--- src/rtl/key_debounce.sv ---
// key_debounce: synchronise and debounce the active-low push-button, then
// derive a debounced level plus press/release/long-press strobes.
// Optional auto-repeat strobes are built when `KEY_AUTOREPEAT_EN is defined;
// without it KEY_REPEAT is tied low and HELD is left only on release.
module key_debounce #(
    parameter int DEB_CYCLES    = 1_000_000,
    parameter int LONG_CYCLES   = 100_000_000,
    parameter int REPEAT_CYCLES = 20_000_000
) (
    input  logic CLK100MHZ,
    input  logic RESET_N,
    input  logic KEY,
    output logic KEY_LEVEL,
    output logic KEY_PRESS,
    output logic KEY_RELEASE,
    output logic KEY_LONG,
    output logic KEY_REPEAT
);
    localparam int DW = $clog2(DEB_CYCLES);
    localparam int HW = $clog2(LONG_CYCLES);
    localparam logic [DW-1:0] DEB_LAST  = DW'(DEB_CYCLES - 1);
    localparam logic [HW-1:0] HOLD_LAST = HW'(LONG_CYCLES - 1);

    if (DEB_CYCLES < 2 || LONG_CYCLES <= DEB_CYCLES || REPEAT_CYCLES < 2) begin : g_bad_params
        $error("key_debounce: illegal DEB_CYCLES/LONG_CYCLES/REPEAT_CYCLES");
    end

    typedef enum logic [1:0] {RELEASED, PRESSED, HELD} state_t;

    logic          s1_q, s2_q;
    logic          stable_q, stable_d;
    logic [DW-1:0] deb_cnt_q, deb_cnt_d;
    logic          differ, accept, press_acc, rel_acc;
    state_t        state_q;
    logic [HW-1:0] hold_cnt_q;

    // Two-flop synchroniser for the asynchronous pin; idles at released (1).
    always_ff @(posedge CLK100MHZ or negedge RESET_N) begin
        if (!RESET_N) begin
            s1_q <= 1'b1;
            s2_q <= 1'b1;
        end else begin
            s1_q <= KEY;
            s2_q <= s1_q;
        end
    end

    // Stability filter: any cycle back at the stable level restarts the count.
    always_comb begin
        differ    = s2_q != stable_q;
        accept    = differ && deb_cnt_q == DEB_LAST;
        press_acc = accept && !s2_q;
        rel_acc   = accept && s2_q;
        deb_cnt_d = (differ && !accept) ? deb_cnt_q + 1'b1 : '0;
        stable_d  = accept ? s2_q : stable_q;
    end

    // Debounce state registers.
    always_ff @(posedge CLK100MHZ or negedge RESET_N) begin
        if (!RESET_N) begin
            stable_q  <= 1'b1;
            deb_cnt_q <= '0;
        end else begin
            stable_q  <= stable_d;
            deb_cnt_q <= deb_cnt_d;
        end
    end

`ifdef KEY_AUTOREPEAT_EN
    localparam int RW = $clog2(REPEAT_CYCLES);
    localparam logic [RW-1:0] REP_LAST = RW'(REPEAT_CYCLES - 1);
    logic [RW-1:0] rep_cnt_q;
`else
    assign KEY_REPEAT = 1'b0;
`endif

    // Key FSM with registered level and strobes; a release always beats a
    // coincident long-press or repeat terminal count.
    always_ff @(posedge CLK100MHZ or negedge RESET_N) begin
        if (!RESET_N) begin
            state_q     <= RELEASED;
            hold_cnt_q  <= '0;
            KEY_LEVEL   <= 1'b0;
            KEY_PRESS   <= 1'b0;
            KEY_RELEASE <= 1'b0;
            KEY_LONG    <= 1'b0;
`ifdef KEY_AUTOREPEAT_EN
            rep_cnt_q   <= '0;
            KEY_REPEAT  <= 1'b0;
`endif
        end else begin
            KEY_PRESS   <= 1'b0;
            KEY_RELEASE <= 1'b0;
            KEY_LONG    <= 1'b0;
`ifdef KEY_AUTOREPEAT_EN
            KEY_REPEAT  <= 1'b0;
`endif
            case (state_q)
                RELEASED: begin
                    if (press_acc) begin
                        state_q    <= PRESSED;
                        hold_cnt_q <= '0;
                        KEY_PRESS  <= 1'b1;
                        KEY_LEVEL  <= 1'b1;
                    end
                end
                PRESSED: begin
                    if (rel_acc) begin
                        state_q     <= RELEASED;
                        KEY_RELEASE <= 1'b1;
                        KEY_LEVEL   <= 1'b0;
                    end else if (hold_cnt_q == HOLD_LAST) begin
                        state_q  <= HELD;
                        KEY_LONG <= 1'b1;
`ifdef KEY_AUTOREPEAT_EN
                        rep_cnt_q <= '0;
`endif
                    end else begin
                        hold_cnt_q <= hold_cnt_q + 1'b1;
                    end
                end
                HELD: begin
                    if (rel_acc) begin
                        state_q     <= RELEASED;
                        KEY_RELEASE <= 1'b1;
                        KEY_LEVEL   <= 1'b0;
                    end
`ifdef KEY_AUTOREPEAT_EN
                    else if (rep_cnt_q == REP_LAST) begin
                        KEY_REPEAT <= 1'b1;
                        rep_cnt_q  <= '0;
                    end else begin
                        rep_cnt_q <= rep_cnt_q + 1'b1;
                    end
`endif
                end
                default: state_q <= RELEASED;
            endcase
        end
    end
endmodule

--- config.mk ---
export PLATFORM = asap7
export DESIGN_NAME = key_debounce
export DESIGN_NICKNAME = d
export VERILOG_FILES = /design/src/rtl/key_debounce.sv
export SDC_FILE = /design/constraint.sdc
export NUM_CORES = 1
export LEC_CHECK = 0
export ABC_AREA = 1
export ABC_CLOCK_PERIOD_IN_PS = 285
export BUFFER_PORTS_ARGS = -buffer_cell BUFx2_ASAP7_75t_R
export CORE_ASPECT_RATIO = 0.8
export CORE_UTILIZATION = 35
export CORNER = BC
export DETAILED_ROUTE_END_ITERATION = 10
export GPL_TIMING_DRIVEN = 0
export HOLD_SLACK_MARGIN = 10.0
export PLACE_DENSITY = 0.53
export SYNTH_ARGS = -nofsm -noshare
export SYNTH_HDL_FRONTEND = slang
export SYNTH_SLANG_ARGS = --single-unit
--- constraint.sdc ---
# times in ps, capacitances in fF
create_clock -name CLK100MHZ -period 285 [get_ports CLK100MHZ]
set_clock_uncertainty 15 [all_clocks]
set_input_delay 14.25 -clock CLK100MHZ [delete_from_list [all_inputs] [get_ports CLK100MHZ]]
set_output_delay 14.25 -clock CLK100MHZ [all_outputs]
set_load 2 [all_outputs]
==> metrics.txt, run 1 <==
# TYPE chip_impl_metric gauge
chip_impl_info{name="run_status",value="finished clean"} 1
chip_impl_metric{name="power.static_leakage",unit="nW"} 35.0
chip_impl_metric{name="timing.critical_path.required",unit="ps"} 304
chip_impl_metric{name="route.layer.m2.wl",unit="um"} 536
chip_impl_metric{name="totalWireLength",unit="mm"} 1.13
chip_impl_metric{name="number_of_synthesized_register_bits",unit=""} 56
chip_impl_metric{name="viasPerCell",unit=""} 6.09
chip_impl_metric{name="global_route.overflow_total",unit=""} 0
chip_impl_metric{name="sequential_cell_area_fraction_in_the_yosys_report",unit=""} 0.338
chip_impl_metric{name="rows",unit=""} 44
chip_impl_metric{name="netlist.area_leader.share",unit=""} 0.338
chip_impl_metric{name="total_m4_wirelength_after_detailed_routing",unit="um"} 45
chip_impl_metric{name="tritoncts_num_sinks",unit=""} 56
chip_impl_metric{name="drt_iter0_markers",unit=""} 92
chip_impl_metric{name="wl_m3",unit="um"} 529
chip_impl_metric{name="clockPowerShare",unit=""} 0.460
chip_impl_metric{name="number_of_diodes_added_for_antenna_fixing",unit=""} 0
chip_impl_metric{name="finalInstanceArea",unit="um^2"} 70.1
chip_impl_metric{name="ant_nets",unit=""} 0
chip_impl_metric{name="cp_data_arrival_time",unit="ps"} 293
chip_impl_metric{name="post-dp-hpwl",unit="um"} 844
chip_impl_info{name="yosys_most_used_dff",value="DFFASRHQNx1_ASAP7_75t_R"} 1
chip_impl_metric{name="drc",unit=""} 0
chip_impl_info{name="cell_seen_most_often_among_critical_path_stages",value="NAND2x2_ASAP7_75t_R"} 1
chip_impl_metric{name="maxClockFrequency",unit="GHz"} 3.65
chip_impl_info{name="root_buffer",value="BUFx4_ASAP7_75t_R"} 1
chip_impl_metric{name="gp_congestion",unit=""} 0.536
chip_impl_metric{name="fin_nets",unit=""} 569
chip_impl_metric{name="power_report.internal_total",unit="mW"} 0.224
chip_impl_metric{name="critical-path-max-stage-delay",unit="ps"} 61
chip_impl_metric{name="vias",unit=""} 3992
chip_impl_metric{name="worst_setup_hold_path_clk_slew",unit="ps"} 26
chip_impl_metric{name="die_y",unit="um"} 14.0
chip_impl_metric{name="layout_worst_path_cycle_share",unit=""} 0.962
chip_impl_metric{name="tritoncts.num_buffers",unit=""} 5
chip_impl_info{name="slowest_stage",value="DFFASRHQNx1_ASAP7_75t_R"} 1
chip_impl_metric{name="initial_core_util",unit=""} 0.355
chip_impl_metric{name="areaGrowthSynthToFinish",unit="%"} 11.7
chip_impl_metric{name="combPwrFrac",unit=""} 0.077
chip_impl_metric{name="worstSkewPairLatency",unit="ps"} 48
chip_impl_metric{name="irDropWorstVdd",unit="mV"} 1.75
chip_impl_info{name="cp_top_family",value="simple AND/OR/NAND/NOR gates"} 1
chip_impl_metric{name="power.density_cell_area",unit="nW/um^2"} 5120
chip_impl_metric{name="synth_area",unit="um^2"} 62.8
chip_impl_metric{name="fin_tns_setup",unit="ps"} 0
chip_impl_metric{name="core-area",unit="um^2"} 177
chip_impl_metric{name="route.detailed.wl_per_inst",unit="um"} 1.72
chip_impl_info{name="crit_path_cell_trace",value="NOR2x2 > NAND2x2 > NOR3x2 > NAND2x2 > OAI21x1 > NAND2x2 > BUFx6f > NAND3x1 > NAND2x2"} 1
chip_impl_info{name="dr.max_layer_used",value="M5"} 1
chip_impl_metric{name="fp.dieW",unit="um"} 17.0
chip_impl_metric{name="async_flop_share",unit=""} 1.00
chip_impl_info{name="crit_path_start_kind",value="flip-flop"} 1
chip_impl_metric{name="synth_cell_types",unit=""} 33
chip_impl_metric{name="average_size_of_a_mapped_cell",unit="um^2"} 0.129
chip_impl_metric{name="maximum_number_of_pins_on_one_net_before_global_route_repair",unit=""} 39
chip_impl_metric{name="global_route.usage.total",unit=""} 0.0623
chip_impl_metric{name="grt_pass1_vias",unit=""} 3772
chip_impl_metric{name="finalHoldViolations",unit=""} 0
chip_impl_info{name="most-common-layout-cells",value="NOR2x1_ASAP7_75t_R (87), NAND2x1_ASAP7_75t_R (74), INVx1_ASAP7_75t_R (65)"} 1
chip_impl_info{name="timing.critical_path.to_type",value="flip-flop"} 1
chip_impl_metric{name="portBuffers",unit=""} 6
chip_impl_metric{name="setup_viol_count_final",unit=""} 0
chip_impl_metric{name="worstMarginPinSlew",unit="ps"} 128
chip_impl_metric{name="sw_frac_of_total",unit=""} 0.377
chip_impl_info{name="synth.top_cells.by_area",value="DFFASRHQNx1_ASAP7_75t_R (34%), NOR2x1_ASAP7_75t_R (12%), NAND2x1_ASAP7_75t_R (10%)"} 1
chip_impl_metric{name="fill_cell_count",unit=""} 909
chip_impl_metric{name="power_frac_seq",unit=""} 0.463
chip_impl_metric{name="synth_warnings",unit=""} 1
chip_impl_metric{name="top_level_ports",unit=""} 8
chip_impl_info{name="yosysTopAreaCell",value="DFFASRHQNx1_ASAP7_75t_R"} 1
chip_impl_metric{name="grt_pass1_wl",unit="mm"} 1.89
chip_impl_metric{name="post_route_cells_drive_above_1_share",unit=""} 0.182
chip_impl_metric{name="cts.path.max_buffers",unit=""} 2
chip_impl_metric{name="drv_slew",unit=""} 0
chip_impl_metric{name="crit_buf_inv",unit=""} 1
chip_impl_metric{name="p_sw",unit="mW"} 0.135
chip_impl_metric{name="critical_path.max_fanout",unit=""} 10
chip_impl_metric{name="dieArea",unit="um^2"} 237
chip_impl_info{name="hold_path.class",value="flip-flop to flip-flop"} 1
chip_impl_info{name="mostFrequentLayoutCell",value="NOR2x1_ASAP7_75t_R"} 1
chip_impl_metric{name="worst_slew_margin_relative_to_its_limit",unit=""} 0.599
chip_impl_metric{name="postCtsResizedCells",unit=""} 0
chip_impl_metric{name="period_needed",unit="ps"} 274
chip_impl_metric{name="detailedRoute.firstPassIterationCount",unit=""} 3
chip_impl_metric{name="htreeDepth",unit=""} 2
chip_impl_info{name="cts_tree",value="done"} 1
chip_impl_info{name="unrepaired_setup_endpoints_after_global_routing",value="false"} 1
chip_impl_metric{name="dpl-instance-area",unit="um^2"} 68.2
chip_impl_info{name="worst-setup-path-type",value="flip-flop to flip-flop"} 1
chip_impl_metric{name="timing.max_cap.violations",unit=""} 0
chip_impl_metric{name="postCtsSetupRepairBufs",unit=""} 0
chip_impl_metric{name="synth_cells",unit=""} 486
-- power groups by stage --
stage | registers (mW) | clock network (mW) | logic [mW]
6_report | 0.166 | 0.165 | 0.0277
5_1_grt | 0.166 | 0.178 | 0.0299
4_1_cts | 0.166 | 0.170 | 0.0277
3_5_place_dp | 0.172 | 0 | 0.0240
3_3_place_gp | 0.172 | 0 | 0.0240
2_1_floorplan | 0.172 | 0 | 0.0164
-- kinds of logic after synthesis --
kind of cell	Yosys count	synth area share
AND/OR/NAND/NOR	265	0.440
buffers and inverters	90	0.0848
other	2	0.00139
flip-flops	56	0.338
AO/OA/AOI/OAI	70	0.128
XOR/XNOR	3	0.00766
-- state kept, by name, indices dropped and copies added (netlist names) --
| register | count |
|---|---|
| KEY_LEVEL | 1 |
| KEY_LONG | 1 |
| KEY_PRESS | 1 |
| KEY_RELEASE | 1 |
| deb_cnt_q | 20 |
| hold_cnt_q | 27 |
| s1_q | 1 |
| s2_q | 1 |
| stable_q | 1 |
| state_q | 2 |
-- path summary, 6_finish.rpt --
path / start / endpoint / slack, ps / cells past startpoint
min: s1_q / s2_q / 16 / 1
min in group asynchronous: RESET_N / hold_cnt_q[26] / 17 / 6
min reg2reg: s1_q / s2_q / 16 / 1
max in group asynchronous: RESET_N / s1_q / 197 / 6
max: hold_cnt_q[1] / hold_cnt_q[19] / 11 / 9
max reg2reg: hold_cnt_q[1] / hold_cnt_q[19] / 11 / 9
-- layout make-up --
| cell class | instances | area, um^2 | area share |
|---|---|---|---|
| multi-input combinational | 338 | 36.1 | 0.516 |
| sequential | 56 | 21.2 | 0.303 |
| inverter | 69 | 3.13 | 0.0447 |
| tap | 88 | 2.57 | 0.0366 |
| tie | 57 | 2.49 | 0.0356 |
| buffer | 21 | 2.19 | 0.0312 |
| timing repair buffer | 18 | 1.31 | 0.0187 |
| clock inverter | 3 | 0.525 | 0.00749 |
| clock buffer | 5 | 0.510 | 0.00728 |
-- metal layers --
layer,vias up,track usage
M3,96,0.115
M4,12,0.0109
M6,0,0
M1,1605,-
M2,2279,0.165
M7,-,0
M5,0,0.0133
-- Yosys cell counts (3+ instances only) --
| master | n |
|---|---|
| NOR2x1_ASAP7_75t_R | 87 |
| NAND2x1_ASAP7_75t_R | 74 |
| INVx1_ASAP7_75t_R | 65 |
| DFFASRHQNx1_ASAP7_75t_R | 56 |
| AOI21x1_ASAP7_75t_R | 43 |
| AND3x1_ASAP7_75t_R | 25 |
| NOR2x2_ASAP7_75t_R | 24 |
| OAI21x1_ASAP7_75t_R | 22 |
| NAND3x1_ASAP7_75t_R | 17 |
| AND2x2_ASAP7_75t_R | 11 |
| NAND2x2_ASAP7_75t_R | 9 |
| BUFx2_ASAP7_75t_R | 8 |
| NOR3x1_ASAP7_75t_R | 7 |
| BUFx6f_ASAP7_75t_R | 6 |
| OR4x1_ASAP7_75t_R | 4 |
| AO21x1_ASAP7_75t_R | 3 |
| BUFx3_ASAP7_75t_R | 3 |
| BUFx4f_ASAP7_75t_R | 3 |
-- what timing repair did --
item                       4_1_cts  5_1_grt
setup endpoints to repair        0        0
hold endpoints to repair        54        0
hold buffers                    12        0
-- through the flow --
stage	setup slack [ps]	hold WS, ps	std cells	util	power, mW
finish	10.7	15.6	655	0.396	0.359
CTS	14.4	15.2	655	0.396	0.364
detailed placement	18.8	0.527	635	0.385	0.196
floorplan	40.5	-26.5	541	-	0.188
global route	3.63	16.2	655	0.396	0.374
global placement	19.2	0.397	635	0.385	0.196
Note: power is estimated with default switching activity, not from simulation.
==> run 2, diff against run 1 <==
- PLACE_DENSITY: 0.53 -> 0.54
==> run 2 against run 1 <==
  * Count of clock-buffer cells in the layout did not move
  * Setup slack got worse by 0.97 ps
  * Highest routed layer unchanged
  * Die area unchanged
  * Hold slack improved by 1.2 ps
  * Register-to-register slack about the same
==> metrics.txt, run 2 (synthesis gave the netlist of run 1 again) <==
# TYPE chip_impl_metric gauge
chip_impl_info{name="run_status",value="finished clean"} 1
chip_impl_metric{name="htreeDepth",unit=""} 2
chip_impl_metric{name="layout_worst_path_cycle_share",unit=""} 0.966
chip_impl_info{name="cell_seen_most_often_among_critical_path_stages",value="NAND2x2_ASAP7_75t_R"} 1
chip_impl_metric{name="worst_slack",unit="ps"} 9.74
chip_impl_info{name="startpoint",value="hold_cnt_q[1]"} 1
chip_impl_metric{name="drv_slew",unit=""} 0
chip_impl_metric{name="power.static_leakage",unit="nW"} 35.0
chip_impl_metric{name="place_ws",unit="ps"} 16.9
chip_impl_info{name="largest_register",value="hold_cnt_q"} 1
chip_impl_info{name="r2r-start",value="hold_cnt_q[1]"} 1
chip_impl_metric{name="fill_cell_count",unit=""} 931
chip_impl_metric{name="tritoncts.num_buffers",unit=""} 5
chip_impl_metric{name="postCtsResizedCells",unit=""} 0
chip_impl_metric{name="ant_nets",unit=""} 0
chip_impl_metric{name="worst_slew_margin_relative_to_its_limit",unit=""} 0.731
chip_impl_metric{name="fin_util",unit=""} 0.395
chip_impl_metric{name="worstMarginPinSlew",unit="ps"} 86.0
chip_impl_metric{name="p_total",unit="mW"} 0.353
chip_impl_metric{name="grt_pass1_vias",unit=""} 3737
chip_impl_info{name="timing.critical_path.to_type",value="flip-flop"} 1
chip_impl_metric{name="postCtsSetupRepairBufs",unit=""} 0
chip_impl_metric{name="fin_nets",unit=""} 570
chip_impl_metric{name="finalHoldViolations",unit=""} 0
chip_impl_metric{name="sw_frac_of_total",unit=""} 0.372
chip_impl_metric{name="cts_hold_buf",unit=""} 13
chip_impl_metric{name="maximum_number_of_pins_on_one_net_before_global_route_repair",unit=""} 25
chip_impl_info{name="worst_hold_startpoint",value="s1_q"} 1
chip_impl_info{name="crit_path_cell_trace",value="NOR2x2 > NAND2x2 > NOR3x2 > NAND2x2 > OAI21x1 > NAND2x2 > BUFx6f > AOI21x1 > NOR2x2"} 1
chip_impl_metric{name="die_y",unit="um"} 14.0
chip_impl_info{name="cts_tree",value="done"} 1
chip_impl_info{name="root_buffer",value="BUFx4_ASAP7_75t_R"} 1
chip_impl_info{name="crit_path_start_kind",value="flip-flop"} 1
chip_impl_metric{name="period_needed",unit="ps"} 275
chip_impl_metric{name="power_frac_seq",unit=""} 0.471
chip_impl_metric{name="top_level_ports",unit=""} 8
chip_impl_metric{name="combPwrFrac",unit=""} 0.080
chip_impl_metric{name="instances_no_fill",unit=""} 656
chip_impl_metric{name="setup_viol_count_final",unit=""} 0
chip_impl_metric{name="worstSkewPairLatency",unit="ps"} 48
chip_impl_info{name="reg.largest.list",value="hold_cnt_q: 27 flops, deb_cnt_q: 20 flops, state_q: 2 flops"} 1
chip_impl_metric{name="route.detailed.wl_per_inst",unit="um"} 1.76
chip_impl_info{name="worst-setup-path-type",value="flip-flop to flip-flop"} 1
chip_impl_metric{name="viasPerCell",unit=""} 6.28
chip_impl_metric{name="critical-path-max-stage-delay",unit="ps"} 61
chip_impl_metric{name="totalWireLength",unit="mm"} 1.15
chip_impl_metric{name="largest_reg_flops",unit=""} 27
chip_impl_metric{name="drc",unit=""} 0
chip_impl_metric{name="timing.max_cap.violations",unit=""} 0
chip_impl_metric{name="p_sw",unit="mW"} 0.131
chip_impl_metric{name="initial_core_util",unit=""} 0.355
chip_impl_metric{name="post-place-cells",unit=""} 635
chip_impl_metric{name="timing.critical_path.required",unit="ps"} 304
chip_impl_metric{name="fin_tns_setup",unit="ps"} 0
chip_impl_info{name="mostFrequentLayoutCell",value="NOR2x1_ASAP7_75t_R"} 1
chip_impl_metric{name="areaGrowthSynthToFinish",unit="%"} 11.4
chip_impl_metric{name="irDropWorstVdd",unit="mV"} 1.75
chip_impl_info{name="cp_top_family",value="simple AND/OR/NAND/NOR gates"} 1
chip_impl_info{name="slowest_stage",value="DFFASRHQNx1_ASAP7_75t_R"} 1
chip_impl_metric{name="global_route.overflow_total",unit=""} 0
chip_impl_metric{name="global_route.usage.total",unit=""} 0.0622
chip_impl_metric{name="power.density_cell_area",unit="nW/um^2"} 5050
chip_impl_metric{name="cts.path.max_buffers",unit=""} 2
chip_impl_metric{name="number_of_diodes_added_for_antenna_fixing",unit=""} 0
chip_impl_metric{name="core-area",unit="um^2"} 177
chip_impl_metric{name="worst_setup_hold_path_clk_slew",unit="ps"} 25
chip_impl_metric{name="critical_path.max_fanout",unit=""} 10
chip_impl_metric{name="power_report.internal_total",unit="mW"} 0.222
chip_impl_metric{name="tritoncts_num_sinks",unit=""} 56
chip_impl_metric{name="post_route_cells_drive_above_1_share",unit=""} 0.183
chip_impl_metric{name="dieArea",unit="um^2"} 237
chip_impl_metric{name="cp_data_arrival_time",unit="ps"} 294
chip_impl_metric{name="fp.dieW",unit="um"} 17.0
chip_impl_metric{name="grt_pass1_wl",unit="mm"} 1.87
chip_impl_metric{name="drt_iter0_markers",unit=""} 97
chip_impl_metric{name="detailedRoute.firstPassIterationCount",unit=""} 3
chip_impl_metric{name="vias",unit=""} 4121
chip_impl_info{name="most-common-layout-cells",value="NOR2x1_ASAP7_75t_R (87), NAND2x1_ASAP7_75t_R (74), INVx1_ASAP7_75t_R (65)"} 1
chip_impl_info{name="hold_path.class",value="flip-flop to flip-flop"} 1
chip_impl_info{name="unrepaired_setup_endpoints_after_global_routing",value="false"} 1
chip_impl_metric{name="portBuffers",unit=""} 6
chip_impl_metric{name="maxClockFrequency",unit="GHz"} 3.63
chip_impl_metric{name="crit_buf_inv",unit=""} 1
chip_impl_metric{name="rows",unit=""} 44
chip_impl_metric{name="post-dp-hpwl",unit="um"} 833
chip_impl_metric{name="gp_congestion",unit=""} 0.544
chip_impl_metric{name="clockPowerShare",unit=""} 0.449
## run 2: changes by cell type in the layout (fill, tap and decap cells not counted), sizes merged
cell	previous run	this run
BUF	44	45
INV	71	72
CKINVDC	1	0
## run 2: final cells by class
class | instances | area, um^2 | share of cell area
multi-input combinational | 338 | 36.1 | 0.517
sequential | 56 | 21.2 | 0.304
inverter | 69 | 3.13 | 0.0448
tap | 88 | 2.57 | 0.0367
tie | 57 | 2.49 | 0.0357
buffer | 21 | 2.19 | 0.0313
timing repair buffer | 19 | 1.39 | 0.0198
clock buffer | 5 | 0.510 | 0.00730
clock inverter | 3 | 0.262 | 0.00375
## run 2: worst paths after layout
path                       slack [ps]              to  cells after the start
setup / recovery                   10  hold_cnt_q[20]                      9
hold / removal                     17            s2_q                      1
setup reg to reg                   10  hold_cnt_q[20]                      9
hold reg to reg                    17            s2_q                      1
max in group asynchronous         170  hold_cnt_q[18]                      7
min in group asynchronous          18   deb_cnt_q[16]                      6
## run 2: per-stage QoR
stage | hold WS, ps | area [um^2]
after floorplan | -26.5 | 65.2
after global placement | 0.433 | 68.2
after detailed placement | 0.452 | 68.2
after CTS | 16.3 | 69.9
after global routing | 18.5 | 69.9
final | 16.8 | 69.9
## run 2: routing by layer
metal  wire, um  vias up  GRT usage
M5           17        0     0.0137
M4           55       11     0.0112
M6            0        0          0
M7            0        -          0
M1            -     1608          -
M3          550      124      0.118
M2          529     2378      0.160
## run 2: power by group through the flow
stage / Clock, mW / Sequential, mW / Combinational [mW]
floorplan: 0 / 0.172 / 0.0164
detailed placement: 0 / 0.172 / 0.0242
CTS: 0.164 / 0.166 / 0.0283
global placement: 0 / 0.172 / 0.0240
finish: 0.159 / 0.166 / 0.0282
global route: 0.172 / 0.166 / 0.0303
## run 2: worst reg2reg max path, stage by stage (launching register included)
cell and delay, ps:
DFFASRHQNx1_ASAP7_75t_R 61, NOR2x2_ASAP7_75t_R 19, NAND2x2_ASAP7_75t_R 21, NOR3x2_ASAP7_75t_R 30, NAND2x2_ASAP7_75t_R 17, OAI21x1_ASAP7_75t_R 18, NAND2x2_ASAP7_75t_R 31, BUFx6f_ASAP7_75t_R 22
AOI21x1_ASAP7_75t_R 18, NOR2x2_ASAP7_75t_R 9
==> run 3, diff against run 2 <==
- SETUP_SLACK_MARGIN: not set -> 50.0
==> run 3 against run 2 <==
  * Global-route usage increased by 0.18 points
  * Wire length increased by 5.7%
  * First-iteration DRC count decreased by 61%
  * Combinational power increased by 9.9%
  * Cell area increased by 13%
  * Flip-flop and latch count unchanged
  * Critical path depth increased by 3
  * Critical endpoint unchanged
==> metrics.txt, run 3 (synthesis gave the netlist of run 1 again) <==
# TYPE chip_impl_metric gauge
chip_impl_metric{name="fin_hold_ws",unit="ps"} 9.35
chip_impl_metric{name="ant_nets",unit=""} 0
chip_impl_metric{name="fin_util",unit=""} 0.446
chip_impl_metric{name="global_route.overflow_total",unit=""} 0
chip_impl_info{name="worst-setup-path-type",value="flip-flop to flip-flop"} 1
chip_impl_metric{name="power.density_cell_area",unit="nW/um^2"} 4690
chip_impl_metric{name="p_total",unit="mW"} 0.370
chip_impl_metric{name="wl_m3",unit="um"} 557
chip_impl_metric{name="areaGrowthSynthToFinish",unit="%"} 25.8
chip_impl_metric{name="fin_nets",unit=""} 635
chip_impl_info{name="r2r-start",value="deb_cnt_q[9]"} 1
chip_impl_info{name="cts_tree",value="done"} 1
chip_impl_metric{name="drc",unit=""} 0
chip_impl_metric{name="power.static_leakage",unit="nW"} 49.1
chip_impl_metric{name="worstSkewPairLatency",unit="ps"} 47
chip_impl_metric{name="timing.critical_path.required",unit="ps"} 313
chip_impl_metric{name="cp_data_arrival_time",unit="ps"} 265
chip_impl_metric{name="clockPowerShare",unit=""} 0.468
chip_impl_metric{name="fin_tns_setup",unit="ps"} 0
chip_impl_metric{name="htreeDepth",unit=""} 2
chip_impl_info{name="endpoint",value="hold_cnt_q[20]"} 1
chip_impl_metric{name="fill_cell_count",unit=""} 929
chip_impl_metric{name="dieArea",unit="um^2"} 237
chip_impl_metric{name="cts.path.max_buffers",unit=""} 2
chip_impl_metric{name="tritoncts_num_sinks",unit=""} 56
chip_impl_metric{name="vias",unit=""} 4393
chip_impl_metric{name="instances_no_fill",unit=""} 721
chip_impl_metric{name="rows",unit=""} 44
chip_impl_metric{name="post-dp-hpwl",unit="um"} 838
chip_impl_metric{name="totalWireLength",unit="mm"} 1.22
chip_impl_metric{name="sw_frac_of_total",unit=""} 0.341
chip_impl_metric{name="worst_slew_margin_relative_to_its_limit",unit=""} 0.528
chip_impl_info{name="slowest_stage",value="DFFASRHQNx1_ASAP7_75t_R"} 1
chip_impl_metric{name="route.layer.m2.wl",unit="um"} 574
chip_impl_info{name="run_status",value="finished clean"} 1
chip_impl_info{name="crit_path_start_kind",value="flip-flop"} 1
chip_impl_metric{name="period_needed",unit="ps"} 237
chip_impl_metric{name="maximum_number_of_pins_on_one_net_before_global_route_repair",unit=""} 38
chip_impl_metric{name="finalHoldViolations",unit=""} 0
chip_impl_metric{name="detailedRoute.firstPassIterationCount",unit=""} 4
chip_impl_metric{name="maxClockFrequency",unit="GHz"} 4.22
chip_impl_metric{name="number_of_diodes_added_for_antenna_fixing",unit=""} 0
chip_impl_metric{name="route.detailed.wl_per_inst",unit="um"} 1.69
chip_impl_metric{name="drv_slew",unit=""} 0
chip_impl_metric{name="irDropWorstVdd",unit="mV"} 3.01
chip_impl_info{name="hold_path.class",value="input pin to asynchronous set/reset pin"} 1
chip_impl_metric{name="critical_path.max_fanout",unit=""} 6
chip_impl_info{name="cell_seen_most_often_among_critical_path_stages",value="BUFx6f_ASAP7_75t_R"} 1
chip_impl_metric{name="die_y",unit="um"} 14.0
chip_impl_info{name="most-common-layout-cells",value="NAND2x1_ASAP7_75t_R (67), NOR2x1_ASAP7_75t_R (67), INVx1_ASAP7_75t_R (61)"} 1
chip_impl_metric{name="initial_core_util",unit=""} 0.355
chip_impl_metric{name="gp_congestion",unit=""} 0.541
chip_impl_metric{name="combPwrFrac",unit=""} 0.084
chip_impl_metric{name="power_report.internal_total",unit="mW"} 0.244
chip_impl_metric{name="portBuffers",unit=""} 6
chip_impl_metric{name="critical-path-max-stage-delay",unit="ps"} 46
chip_impl_info{name="dr.max_layer_used",value="M5"} 1
chip_impl_metric{name="tritoncts.num_buffers",unit=""} 5
chip_impl_metric{name="fp.dieW",unit="um"} 17.0
chip_impl_metric{name="worst_setup_hold_path_clk_slew",unit="ps"} 25
chip_impl_metric{name="top_level_ports",unit=""} 8
chip_impl_info{name="timing.critical_path.to_type",value="flip-flop"} 1
chip_impl_info{name="startpoint",value="deb_cnt_q[9]"} 1
chip_impl_info{name="reg.largest.list",value="hold_cnt_q: 27 flops, deb_cnt_q: 20 flops, state_q: 2 flops"} 1
chip_impl_metric{name="core-area",unit="um^2"} 177
chip_impl_metric{name="power_frac_seq",unit=""} 0.448
chip_impl_metric{name="largest_reg_flops",unit=""} 27
chip_impl_metric{name="total_m4_wirelength_after_detailed_routing",unit="um"} 70
chip_impl_metric{name="setup_viol_count_final",unit=""} 0
chip_impl_metric{name="viasPerCell",unit=""} 6.09
chip_impl_info{name="worstReg2RegEnd",value="hold_cnt_q[20]"} 1
chip_impl_metric{name="reg2reg_setup_slack",unit="ps"} 48
chip_impl_metric{name="grt_pass1_wl",unit="mm"} 1.94
chip_impl_info{name="unrepaired_setup_endpoints_after_global_routing",value="true"} 1
chip_impl_metric{name="global_route.usage.total",unit=""} 0.0640
chip_impl_metric{name="length_in_cells_of_the_worst_reg_to_reg_path",unit=""} 12
chip_impl_metric{name="p_sw",unit="mW"} 0.126
chip_impl_metric{name="worstMarginPinSlew",unit="ps"} 151
chip_impl_metric{name="post_route_cells_drive_above_1_share",unit=""} 0.319
chip_impl_info{name="largest_register",value="hold_cnt_q"} 1
chip_impl_info{name="root_buffer",value="BUFx4_ASAP7_75t_R"} 1
chip_impl_info{name="crit_path_cell_trace",value="BUFx6f > INVx4 > NAND2x2 > NOR2x1 > NAND3x1 > NOR2x2 > BUFx6f > NAND3x2 > NAND2x2 > BUFx6f > AOI21x1 > NOR2x2"} 1
chip_impl_metric{name="post-place-cells",unit=""} 635
chip_impl_metric{name="drt_iter0_markers",unit=""} 38
chip_impl_metric{name="timing.max_cap.violations",unit=""} 0
chip_impl_metric{name="layout_worst_path_cycle_share",unit=""} 0.831
chip_impl_metric{name="grt_pass1_vias",unit=""} 3875
## run 3: cell count changes in the layout (fill, tap and decap cells not counted), moves of 3 or more
cell and change:
BUFx12f_ASAP7_75t_R +3, BUFx2_ASAP7_75t_R -3, BUFx3_ASAP7_75t_R +55, BUFx4f_ASAP7_75t_R -3, BUFx6f_ASAP7_75t_R +14, INVx1_ASAP7_75t_R -4, INVx2_ASAP7_75t_R +4, NAND2x1_ASAP7_75t_R -7
NAND2x2_ASAP7_75t_R +7, NOR2x1_ASAP7_75t_R -20, NOR2x2_ASAP7_75t_R +20
## run 3: layout make-up
type                       instances  area, um^2  share of cell area
tie                               57        2.49              0.0316
clock buffer                       6       0.744             0.00942
timing repair buffer              84        7.87              0.0997
inverter                          69        3.21              0.0406
sequential                        56        21.2               0.269
multi-input combinational        338        38.0               0.482
buffer                            21        2.65              0.0336
clock inverter                     2       0.160             0.00203
tap                               88        2.57              0.0325
## run 3: worst min path at each step
| stage | to | depth (start not counted) | slack (ps) | startpoint |
|---|---|---|---|---|
| 2_1_floorplan | s1_q | 0 | -27 | RESET_N |
| 3_3_place_gp | s1_q | 1 | 0.4 | KEY |
| 3_5_place_dp | s1_q | 1 | 0.4 | KEY |
| 4_1_cts | hold_cnt_q[7] | 4 | 11 | RESET_N |
| 5_1_grt | hold_cnt_q[7] | 4 | 13 | RESET_N |
| 6_report | hold_cnt_q[7] | 4 | 9 | RESET_N |
## run 3: power by group through the flow
stage,sequential [mW],combinational (mW),clock [mW]
detailed placement,0.172,0.0241,0
floorplan,0.172,0.0164,0
global route,0.166,0.0331,0.187
finish,0.166,0.0310,0.173
global placement,0.172,0.0242,0
CTS,0.166,0.0300,0.179
## run 3: stage by stage
step	setup WS, ps	cell area, um^2
after global routing	39.8	79.0
after detailed placement	26.1	68.2
final	48.1	79.0
after CTS	46.6	73.9
after global placement	26.8	68.2
after floorplan	45.8	65.2
## run 3: worst max-delay path, delay by kind of cell (launching register included)
kind / cells / cell delay (ps)
AND/OR/NAND/NOR: 7 / 91
buffers and inverters: 4 / 60
AO/OA/AOI/OAI: 1 / 13
flip-flops: 1 / 46
## run 3: timing repair
action / CTS / global route
hold buffers: 10 / 0
hold endpoints to repair: 54 / 0
pin swaps: 7 / 29
gates cloned: 2 / 2
setup buffers: 36 / 28
setup endpoints to repair: 45 / 42
resized for setup: 17 / 46
## run 3: routing by layer
layer | global-route usage | vias up
M7 | 0 | -
M6 | 0 | 0
M5 | 0.0113 | 0
M4 | 0.0120 | 11
M3 | 0.114 | 136
M2 | 0.175 | 2511
M1 | - | 1735
